<file path="config.mk">
export PLATFORM = ihp-sg13g2
export DESIGN_NAME = alarm_sequencer
export DESIGN_NICKNAME = d
export VERILOG_FILES = /design/src/rtl/alarm_sequencer.sv
export SDC_FILE = /design/constraint.sdc
export NUM_CORES = 1
export LEC_CHECK = 0
export ABC_AREA = 1
export BUFFER_PORTS_ARGS = -buffer_cell sg13g2_buf_2
export CAP_MARGIN = 20
export CELL_PAD_IN_SITES_DETAIL_PLACEMENT = 0
export CELL_PAD_IN_SITES_GLOBAL_PLACEMENT = 1
export CORE_MARGIN = 25
export CORE_UTILIZATION = 41
export DETAILED_ROUTE_END_ITERATION = 12
export GPL_ROUTABILITY_DRIVEN = 1
export HOLD_SLACK_MARGIN = 0.12
export PLACE_DENSITY_LB_ADDON = 0.05
export SETUP_SLACK_MARGIN = 0.3
export SLEW_MARGIN = 5
export SYNTH_ARGS = -nofsm -noshare
export SYNTH_HDL_FRONTEND = slang
export SYNTH_SLANG_ARGS = --single-unit
</file>
<file path="constraint.sdc">
create_clock -name clk -period 1.9 [get_ports clk]
set_input_delay 0.38 -clock clk [delete_from_list [all_inputs] [get_ports clk]]
set_output_delay 0.38 -clock clk [all_outputs]
set_load 0.1 [all_outputs]
</file>
<file path="src/rtl/alarm_sequencer.sv">
`default_nettype none
// alarm_sequencer: exit/entry/siren sequencing from one shared countdown timer,
// with synchronized, enable-masked zone inputs.  Rev 1.0
module alarm_sequencer #(
  parameter int ZONES     = 4,
  parameter int CNT_W     = 16,
  parameter int EXIT_CYC  = 100,
  parameter int ENTRY_CYC = 50,
  parameter int SIREN_CYC = 200
) (
  input  logic             clk,
  input  logic             reset,
  input  logic             arm,
  input  logic             disarm,
  input  logic [ZONES-1:0] zone,
  input  logic [ZONES-1:0] zone_en,
  output logic [2:0]       state,
  output logic             siren,
  output logic             armed_led,
  output logic [ZONES-1:0] alarm_zone,
  output logic [CNT_W-1:0] tmr_cnt
);

  typedef enum logic [2:0] {
    DISARMED = 3'd0,
    EXIT     = 3'd1,
    ARMED    = 3'd2,
    ENTRY    = 3'd3,
    ALARM    = 3'd4
  } state_t;

  localparam logic [CNT_W-1:0] EXIT_LD  = CNT_W'(EXIT_CYC - 1);
  localparam logic [CNT_W-1:0] ENTRY_LD = CNT_W'(ENTRY_CYC - 1);
  localparam logic [CNT_W-1:0] SIREN_LD = CNT_W'(SIREN_CYC - 1);
  localparam logic [CNT_W-1:0] ONE      = CNT_W'(1);

  state_t           cur_state, nxt_state;
  logic [ZONES-1:0] sync1, sync2, zs;
  logic             hit;
  logic [CNT_W-1:0] tmr_nxt;
  logic [ZONES-1:0] az_nxt;

  assign zs    = sync2 & zone_en;
  assign hit   = |zs;
  assign state = cur_state;

  always_comb begin
    nxt_state = cur_state;
    tmr_nxt   = '0;
    az_nxt    = alarm_zone;
    if (disarm) begin
      nxt_state = DISARMED;
    end else begin
      case (cur_state)
        DISARMED: begin
          if (arm) begin
            nxt_state = EXIT;
            tmr_nxt   = EXIT_LD;
            az_nxt    = '0;
          end
        end
        EXIT: begin
          if (tmr_cnt == '0) nxt_state = ARMED;
          else               tmr_nxt   = tmr_cnt - ONE;
        end
        ARMED: begin
          if (hit) begin
            nxt_state = ENTRY;
            tmr_nxt   = ENTRY_LD;
            az_nxt    = alarm_zone | zs;
          end
        end
        ENTRY: begin
          az_nxt = alarm_zone | zs;
          if (tmr_cnt == '0) begin
            nxt_state = ALARM;
            tmr_nxt   = SIREN_LD;
          end else begin
            tmr_nxt = tmr_cnt - ONE;
          end
        end
        ALARM: begin
          az_nxt = alarm_zone | zs;
          // Expiry re-arms; a still-tripped zone re-enters ENTRY from ARMED.
          if (tmr_cnt == '0) nxt_state = ARMED;
          else               tmr_nxt   = tmr_cnt - ONE;
        end
        default: nxt_state = DISARMED;
      endcase
    end
  end

  always_ff @(posedge clk or negedge reset) begin
    if (!reset) begin
      sync1      <= '0;
      sync2      <= '0;
      cur_state  <= DISARMED;
      tmr_cnt    <= '0;
      alarm_zone <= '0;
      siren      <= 1'b0;
      armed_led  <= 1'b0;
    end else begin
      sync1      <= zone;
      sync2      <= sync1;
      cur_state  <= nxt_state;
      tmr_cnt    <= tmr_nxt;
      alarm_zone <= az_nxt;
      siren      <= (nxt_state == ALARM);
      armed_led  <= (nxt_state != DISARMED);
    end
  end

endmodule
`default_nettype wire

</file>
==> impl_metrics.yaml, run 1 <==
synthesis:
  synth_top_area_share_pct: 61.4
  synth_cells: 153
  synthDistinctLibCells: 20
  ys_ff_latch: 32
  synth_comb_area_leader: "simple AND/OR/NAND/NOR gates"
  syn_area_um2: 2550
  yosys.area_share.simple_pct: 21.6
  synth_nets: 165
  avgSynthCellArea_um2: 16.7
  synthXorXnorAreaFrac_pct: 1.14
  synth_top_cell_by_area: "dfrbpq_1"
  synth_mux_area_share_pct: 0
  synth-seq-area-share_pct: 61.4
  ys_warn_count: 1
  yosys-top-cells-area: "dfrbpq_1, inv_1, nand2_1"
  synth_compound_area_share_pct: 9.31
placed_design:
  placement.io_buffers: 36
  place_congestion: 0.496
  dpl.hpwl_um: 3920
  dp.cells: 195
global_routing:
  track_usage_pct: 4.34
  grt_max_degree: 9
  grt_pass1_vias: 1179
  grt_use_metal3_pct: 7.62
  use_metal2_pct: 9.98
  grt.overflow.total: 0
  top_usage_layer: "Metal2"
  grtUsagemetal4_pct: 0
  grt_pass1_wl_um: 7540
  antenna_found_initial: 0
sta:
  maxSlewViolCount: 0
  rsz0062_at_grt: "yes"
  period_minus_slack_ns: 1.51
  max_freq_mhz: 664
  maxSlewHeadroom_pct: 86.6
  worst_pin_slew_ns: 0.335
  setup-violations-final: 0
  finClkSkew_ns: 0.00608
  final-hold-violation-count: 0
  fin_tns_setup_ns: 0
  drv_fanout: 0
  post-route-period-util_pct: 79.3
clock_tree:
  numCtsBuffers: 9
  clk_pin_slew_worst_paths_ns: 0.04
  cts_root_buffer: "buf_4"
  cts_tree: "built"
  cts_buffer_depth: 2
  htreeDepth: 3
  numClockSinks: 32
  clk_latency_ns: 0.22
final_layout:
  drive_above_1_share_pct: 28.8
  area_delta_synth_final_pct: 28.2
  final_cells: 226
  nNetsFinal: 233
  diodes: 0
critical_path:
  cp-start-kind: "flop"
  crit_fanout: 3
  critPathArrivalTime_ns: 1.60
  worstSetupEndpointType: "flop"
  crit_type: "reg2reg"
  crit_required_ns: 2.00
detailed_routing:
  ant_nets: 0
  drt-vias-per-instance: 5.19
  drtPass1Iterations: 4
  drtIter0Drc: 82
  avgRoutedWirePerCell_um: 22.8
  remaining_drc_errors: 0
  totalWireLength_um: 5160
  vias: 1174
floorplan:
  fp-row-count: 20
  io_pins: 37
  core_um2: 5910
  initial_utilization_pct: 43.2
  die_h_um: 129
  dieArea_um2: 16600
  n_tap_cell: 0
  die_w_um: 129
power:
  pwr-share-seq_pct: 41.1
  comb_power_share_pct: 46.1
  p_int_w: 0.00174
  sw_frac_of_total_pct: 41.1
  cellLeakagePower_nw: 177
  p_clk_share_pct: 12.8
  ir_drop_uv: 6730
  power.density_nw_per_um2: 905
  power_switching_w: 0.00122
job:
  max-cap-violations: 0
min_path:
  worstHoldPathType: "reg2reg"
run_status:
  status: "complete, no violations"
[metal layers]
| layer | routed length (um) | vias up |
|---|---|---|
| Metal4 | 54 | 0 |
| Metal1 | - | 659 |
| Metal2 | 2660 | 503 |
| Metal5 | 0 | - |
| Metal3 | 2440 | 12 |
[worst paths after layout]
check | from | to | slack, ns | cells past startpoint
max in group asynchronous | reset | tmr_cnt[13]$_DFF_PN0_ | 1.21 | 2
min in group asynchronous | reset | tmr_cnt[1]$_DFF_PN0_ | 0.38 | 1
worst min-delay path | sync1[1]$_DFF_PN0_ | sync2[1]$_DFF_PN0_ | 0.19 | 0
worst max-delay path | tmr_cnt[1]$_DFF_PN0_ | armed_led$_DFF_PN0_ | 0.39 | 10
worst min register to register | sync1[1]$_DFF_PN0_ | sync2[1]$_DFF_PN0_ | 0.19 | 0
worst max register to register | tmr_cnt[1]$_DFF_PN0_ | armed_led$_DFF_PN0_ | 0.39 | 10
[Yosys cell counts]
cell      count
dfrbpq_1     32
inv_1        28
nand2_1      21
a21oi_1      15
nor2_1       14
nand3_1       7
o21ai_1       7
nand2b_1      6
nor3_1        6
nand4_1       4
nor3_2        3
xor2_1        2
a21o_1        1
a221oi_1      1
a22oi_1       1
buf_1         1
inv_2         1
nand2_2       1
nor2_2        1
or2_2         1
[metrics by stage]
step,hold slack [ns],power [W],util [%],setup WS [ns],area [um2]
6_report,0.194,0.00296,55.3,0.393,3270
5_1_grt,0.198,0.00312,55.3,0.265,3270
4_1_cts,0.194,0.00286,53.1,0.336,3140
3_5_place_dp,0.184,0.00244,49.6,0.170,2930
3_3_place_gp,0.185,0.00242,49.6,0.247,2930
2_1_floorplan,0.184,0.00216,-,0.271,2560
[cells in the final DEF (no fill, tap or decap)]
master / count
buf_2: 36
inv_1: 28
buf_1: 28
dfrbpq_1: 27
nand2_1: 20
a21oi_1: 14
nor2_1: 11
buf_4: 9
o21ai_1: 7
nand3_1: 7
nand2b_1: 6
nor3_2: 5
dfrbpq_2: 5
nor2_2: 4
nand4_1: 4
nor3_1: 4
nand2_2: 2
xor2_1: 2
a221oi_1: 1
a21oi_2: 1
inv_2: 1
or2_2: 1
a22oi_1: 1
a21o_1: 1
buf_8: 1
[flip-flops by register name, summed over array words and instances (netlist names)]
name,cells
sync2,4
armed_led,1
tmr_cnt,16
sync1,4
state,3
alarm_zone,4
[critical path, cell delays in order, from the launching register on]
cell      delay, ns
dfrbpq_2       0.20
nor2_2         0.08
nand3_1        0.15
nor3_2         0.12
nand3_1        0.12
nor3_2         0.11
nand3_1        0.14
nor3_2         0.15
nand3_1        0.14
nand3_1        0.09
nand3_1        0.08
[logic make-up after synthesis]
kind of cell	after synthesis
DFF	32
buffers and inverters	30
and+or+nand+nor	64
xor gates and xnor gates	2
AOI/OAI and AO/OA	25
[power by group through the flow]
stage | clock, W | sequential (W) | combinational (W)
final | 0.000379 | 0.00122 | 0.00136
after detailed placement | 0 | 0.00123 | 0.00121
after floorplan | 0 | 0.00172 | 0.000443
after global placement | 0 | 0.00123 | 0.00119
after global routing | 0.000419 | 0.00123 | 0.00147
after CTS | 0.000388 | 0.00122 | 0.00125
[repair_timing]
action,in CTS,in global routing
setup buffers,3,12
gates resized for setup,1,9
hold buffers,0,0
setup endpoints to repair,8,15
pin swaps,2,11
hold endpoints to repair,0,0
[cell type report]
| cell class | count | area (um2) |
|---|---|---|
| multi-input cells | 91 | 853 |
| fillers | 351 | 2640 |
| flip-flops and latches | 32 | 1580 |
| inverters | 29 | 160 |
| clock buffers | 16 | 181 |
| repair buffers | 58 | 503 |
Power figures use the tool's default switching activity.
==> inputs of run 2 (changes only) <==
==> constraint.sdc (replaced) <==
create_clock -name clk -period 1.5 [get_ports clk]
set_input_delay 0.3 -clock clk [delete_from_list [all_inputs] [get_ports clk]]
set_output_delay 0.3 -clock clk [all_outputs]
set_load 0.1 [all_outputs]
==> impl_metrics.yaml, run 2 (synthesized netlist as in run 1, its figures left out) <==
placed_design:
  dpl.hpwl_um: 3830
  placed_cell_area_um2: 3020
  dp.cells: 204
  place_congestion: 0.499
  placement.io_buffers: 36
detailed_routing:
  avgRoutedWirePerCell_um: 22.7
  remaining_drc_errors: 0
  drtPass1Iterations: 4
  totalWireLength_um: 5300
  vias: 1231
  ant_nets: 0
  drtIter0Drc: 61
  drt-vias-per-instance: 5.26
clock_tree:
  clk_latency_ns: 0.22
  numClockSinks: 32
  numCtsBuffers: 9
  cts_root_buffer: "buf_4"
  clk_pin_slew_worst_paths_ns: 0.04
  cts_tree: "built"
  cts_buffer_depth: 2
  htreeDepth: 3
  cts_hold_buf: 0
final_layout:
  largest_reg_flops: 16
  diodes: 0
  nNetsFinal: 243
  area_delta_synth_final_pct: 34.1
  final_util_pct: 57.9
  mostFrequentLayoutCells: "buf_2, buf_1, inv_1, dfrbpq_1, nand2_1"
  layout_commonest_cell: "buf_2"
  design_area_um2: 3420
  top_register: "tmr_cnt"
  final_cells: 234
  drive_above_1_share_pct: 37.6
critical_path:
  r2r_slack_ns: 0.03
  worstSetupEndpointType: "flop"
  crit_fanout: 2
  crit_chain: "nor2_2 -> buf_2 -> nand4_1 -> buf_1 -> buf_1 -> buf_1 -> buf_1 -> buf_1 -> buf_1 -> buf_1 -> buf_1 -> buf_2 -> xor2_1 -> o21ai_1"
  cp_common_cell: "buf_1"
  cp_slowest_cell: "dfrbpq_2"
  crit_required_ns: 1.59
  crit_type: "reg2reg"
  cp-start-kind: "flop"
  slowest_delay_ns: 0.19
  critPathArrivalTime_ns: 1.55
sta:
  worst_pin_slew_ns: 0.244
  fin_tns_setup_ns: 0
  setup-violations-final: 0
  maxSlewViolCount: 0
  max_freq_mhz: 682
  finClkSkew_ns: 0.00426
  rsz0062_at_grt: "yes"
  drv_fanout: 0
  final-hold-violation-count: 0
  period_minus_slack_ns: 1.47
  maxSlewHeadroom_pct: 90.3
  hold_ws_ns: 0.161
  post-route-period-util_pct: 97.7
power:
  cellLeakagePower_nw: 170
  ir_drop_uv: 6900
  power.density_nw_per_um2: 1150
min_path:
  worstHoldPathType: "in2reg"
floorplan:
  io_pins: 37
  core_um2: 5910
  initial_utilization_pct: 43.2
  dieArea_um2: 16600
  fp-row-count: 20
  die_w_um: 129
  n_tap_cell: 0
  die_h_um: 129
global_routing:
  grt_pass1_wl_um: 8270
  grt_max_degree: 9
  antenna_found_initial: 0
  grt.overflow.total: 0
  track_usage_pct: 4.72
  grt_pass1_vias: 1347
job:
  max-cap-violations: 0
run_status:
  status: "complete, no violations"
-- run 2: cell types whose count changed in the layout (fill, tap and decap cells not counted), sizes merged --
cell  previous run  this run
buf             74        82
-- run 2: power by group --
| part | total, W | switching (W) | internal (W) |
|---|---|---|---|
| registers | 0.00155 | 0.000102 | 0.00145 |
| logic | 0.00192 | 0.00131 | 0.000604 |
| clock network | 0.000462 | 0.000205 | 0.000256 |
| total | 0.00393 | 0.00162 | 0.00231 |
-- run 2: worst max-delay path: cells and delay by family, from the launching register on --
family / cells / cell delay [ns]
AO/OA/AOI/OAI: 1 / 0.09
XOR/XNOR: 1 / 0.09
buffers and inverters: 10 / 0.72
flip-flops: 1 / 0.19
AND/OR/NAND/NOR: 2 / 0.24
-- run 2: worst paths after layout --
check	start	end	cells after the start
max reg2reg	tmr_cnt[0]$_DFF_PN0_	tmr_cnt[5]$_DFF_PN0_	14
min reg2reg	sync1[1]$_DFF_PN0_	sync2[1]$_DFF_PN0_	0
max	tmr_cnt[0]$_DFF_PN0_	tmr_cnt[5]$_DFF_PN0_	14
min	zone[2]	sync1[2]$_DFF_PN0_	1
min in group asynchronous	reset	sync1[3]$_DFF_PN0_	1
max in group asynchronous	reset	tmr_cnt[6]$_DFF_PN0_	3
-- run 2: layout make-up --
cell class / instances / area [um2]
Sequential cell: 32 / 1580
Fill cell: 349 / 2490
Clock buffer: 14 / 167
Multi-Input combinational cell: 91 / 902
Timing Repair Buffer: 68 / 602
Inverter: 29 / 171
-- run 2: through the flow --
| step | worst slack [ns] | power (W) |
|---|---|---|
| after global placement | 0.0394 | 0.00316 |
| after floorplan | -0.129 | 0.00275 |
| after detailed placement | 0.0542 | 0.00317 |
| after global routing | -0.0887 | 0.00417 |
| final | 0.0347 | 0.00393 |
| after CTS | 0.137 | 0.00383 |
-- run 2: routing by layer --
| layer | global-route usage, % | vias up | routed length, um |
|---|---|---|---|
| Metal1 | - | 679 | - |
| Metal3 | 7.60 | 12 | 2520 |
| Metal5 | 0 | - | 0 |
| Metal2 | 11.8 | 540 | 2700 |
| Metal4 | 0 | 0 | 77 |
-- run 2: repair_timing --
item,4_1_cts,5_1_grt
resized for setup,17,10
setup buffers,14,2
pin swaps,3,0
setup endpoints to repair,20,20
==> inputs of run 3 (changes only) <==
--- a/config.mk
+++ b/config.mk
@@ -5,13 +5,12 @@
 export SDC_FILE = /design/constraint.sdc
 export NUM_CORES = 1
 export LEC_CHECK = 0
-export ABC_AREA = 1
 export BUFFER_PORTS_ARGS = -buffer_cell sg13g2_buf_2
 export CAP_MARGIN = 20
 export CELL_PAD_IN_SITES_DETAIL_PLACEMENT = 0
 export CELL_PAD_IN_SITES_GLOBAL_PLACEMENT = 1
 export CORE_MARGIN = 25
-export CORE_UTILIZATION = 41
+export CORE_UTILIZATION = 44
 export DETAILED_ROUTE_END_ITERATION = 12
 export GPL_ROUTABILITY_DRIVEN = 1
 export HOLD_SLACK_MARGIN = 0.12
==> impl_metrics.yaml, run 3 <==
floorplan:
  die_w_um: 131
  core_um2: 6060
  io_pins: 37
  dieArea_um2: 17100
  die_h_um: 131
  n_tap_cell: 0
  fp-row-count: 20
  initial_utilization_pct: 47.3
sta:
  maxSlewHeadroom_pct: 90.8
  hold_ws_ns: 0.170
  setup-violations-final: 0
  rsz0062_at_grt: "yes"
  worst_pin_slew_ns: 0.231
  drv_fanout: 0
  finClkSkew_ns: 0.00407
  final-hold-violation-count: 0
  max_freq_mhz: 862
  fin_tns_setup_ns: 0
  maxSlewViolCount: 0
  post-route-period-util_pct: 77.3
  period_minus_slack_ns: 1.16
  setup_slack_ns: 0.340
detailed_routing:
  drt-vias-per-instance: 6.16
  avgRoutedWirePerCell_um: 26.3
  drtPass1Iterations: 4
  drtIter0Drc: 87
  vias: 1324
  drt-metal2-wl_um: 2900
  ant_nets: 0
  wl_metal4_um: 62
  totalWireLength_um: 5660
  wl_metal3_um: 2700
  routed.top_layer: "Metal4"
  remaining_drc_errors: 0
synthesis:
  ys_ff_latch: 32
  yosys-top-cells-area: "dfrbpq_1, a21o_1, and2_1"
  synth_flop_cell: "dfrbpq_1"
  synth_top_area_share_pct: 54.7
  synthDistinctLibCells: 30
  avgSynthCellArea_um2: 19.1
  synth_nets: 162
  synthTopCellsByCount: "dfrbpq_1, and2_1, a21o_1, o21ai_1"
  yosysMostFrequentCell: "dfrbpq_1"
  synth_cells: 150
  synth_top_cell_by_area: "dfrbpq_1"
  syn_area_um2: 2860
  ys_warn_count: 1
  synth-seq-area-share_pct: 54.7
critical_path:
  r2r_cells: 6
  crit_type: "reg2reg"
  crit_chain: "nor4_2 -> buf_1 -> and4_1 -> a221oi_1 -> buf_2 -> a21o_1"
  cp_slowest_cell: "nor4_2"
  r2r_slack_ns: 0.34
  critPathArrivalTime_ns: 1.26
  r2r-end: "tmr_cnt[0]$_DFF_PN0_"
  worstSetupEndpointType: "flop"
  cp-start-kind: "flop"
  crit_required_ns: 1.60
  slowest_delay_ns: 0.22
  r2r_start: "tmr_cnt[10]$_DFF_PN0_"
  crit_fanout: 5
clock_tree:
  clk_latency_ns: 0.22
  cts_root_buffer: "buf_4"
  numClockSinks: 32
  numCtsBuffers: 9
  cts_buffer_depth: 2
  ctsResizeCount: 0
  clk_pin_slew_worst_paths_ns: 0.04
  cts_tree: "built"
  htreeDepth: 3
run_status:
  status: "complete, no violations"
placed_design:
  placement.io_buffers: 36
  placed_cell_area_um2: 3220
  pre_cts_slack_ns: 0.203
  dpl.hpwl_um: 4350
  place_congestion: 0.479
global_routing:
  grt_max_degree: 9
  grt_pass1_vias: 1398
  grt.overflow.total: 0
  track_usage_pct: 4.55
  antenna_found_initial: 0
  grt_pass1_wl_um: 8740
power:
  ir_drop_uv: 23600
  power_w: 0.00397
  power.density_nw_per_um2: 1150
  cellLeakagePower_nw: 180
final_layout:
  area_delta_synth_final_pct: 21.1
  fill_cells: 348
  layout_commonest_cell: "buf_2"
  largest_reg_flops: 16
  diodes: 0
  top_register: "tmr_cnt"
  drive_above_1_share_pct: 34.0
  nNetsFinal: 225
  design_area_um2: 3470
  mostFrequentLayoutCells: "buf_2, buf_1, dfrbpq_2"
min_path:
  holdPathEnd: "sync1[0]$_DFF_PN0_"
  worstHoldPathType: "in2reg"
  min_from: "zone[0]"
  whs_path_depth: 1
job:
  max-cap-violations: 0
## run 3: cell types whose count changed in the layout (fill, tap and decap cells not counted), moves of 5 or more
cell | before | now
dfrbpq_2 | 8 | 19
nor2_1 | 11 | 6
dfrbpq_1 | 24 | 13
a21o_1 | 1 | 12
a221oi_1 | 1 | 7
inv_1 | 24 | 4
and2_1 | 0 | 14
buf_1 | 29 | 22
nand2_1 | 20 | 4
xnor2_1 | 0 | 6
a21oi_2 | 10 | 0
nand3_1 | 7 | 2
## run 3: metal layers
layer   vias to the layer above  track usage, %
Metal1                      697               -
Metal2                      617            10.7
Metal3                       10            7.75
Metal4                        0               0
Metal5                        -               0
## run 3: timing repair
action | in CTS | in global routing
pin swaps | 1 | 6
endpoints found under the setup margin | 6 | 23
hold endpoints to repair | 0 | 0
setup buffers | 2 | 10
hold buffers | 0 | 0
gates cloned | 0 | 0
## run 3: per-stage QoR
stage                     instances  util (%)
after floorplan                 150         -
after global placement          190      53.1
after detailed placement        190      53.1
after CTS                       205      55.9
after global routing            215      57.2
final                           215      57.2
## run 3: final cells by class
class | instances | area [um2] | area share [%]
clock buffers | 13 | 160 | 4.60
inverters | 4 | 21.8 | 0.628
multi-input cells | 108 | 1190 | 34.4
flip-flops and latches | 32 | 1600 | 46.2
repair buffers | 58 | 494 | 14.2
## run 3: worst max path at each step
stage	depth (start not counted)	to	startpoint	slack, ns
floorplan	5	tmr_cnt[4]$_DFF_PN0_	tmr_cnt[9]$_DFF_PN0_	0.30
global placement	4	tmr_cnt[14]$_DFF_PN0_	tmr_cnt[1]$_DFF_PN0_	0.27
detailed placement	4	tmr_cnt[14]$_DFF_PN0_	tmr_cnt[1]$_DFF_PN0_	0.20
CTS	4	tmr_cnt[5]$_DFF_PN0_	state[0]$_DFF_PN0_	0.30
global route	2	siren	state[2]$_DFF_PN0_	0.28
finish	6	tmr_cnt[0]$_DFF_PN0_	tmr_cnt[10]$_DFF_PN0_	0.34
## run 3: critical path: cells and delay by family, from the launching register on
kind	cells	cell delay, ns
flops	1	0.20
simple gates	2	0.38
compound gates	2	0.20
buf+inv	2	0.26
## run 3: power breakdown
group | total, W | switching [W] | internal, W
registers | 0.00160 | 0.000139 | 0.00146
logic | 0.00193 | 0.00132 | 0.000608
clock network | 0.000451 | 0.000202 | 0.000249
total | 0.00397 | 0.00166 | 0.00231
## run 3: cell families after synthesis
family / after synthesis / share of synthesized area, %
and+or+nand+nor: 65 / 23.2
buffers and inverters: 10 / 3.67
AOI/OAI and AO/OA: 34 / 13.8
DFF: 32 / 54.7
xor gates and xnor gates: 9 / 4.56
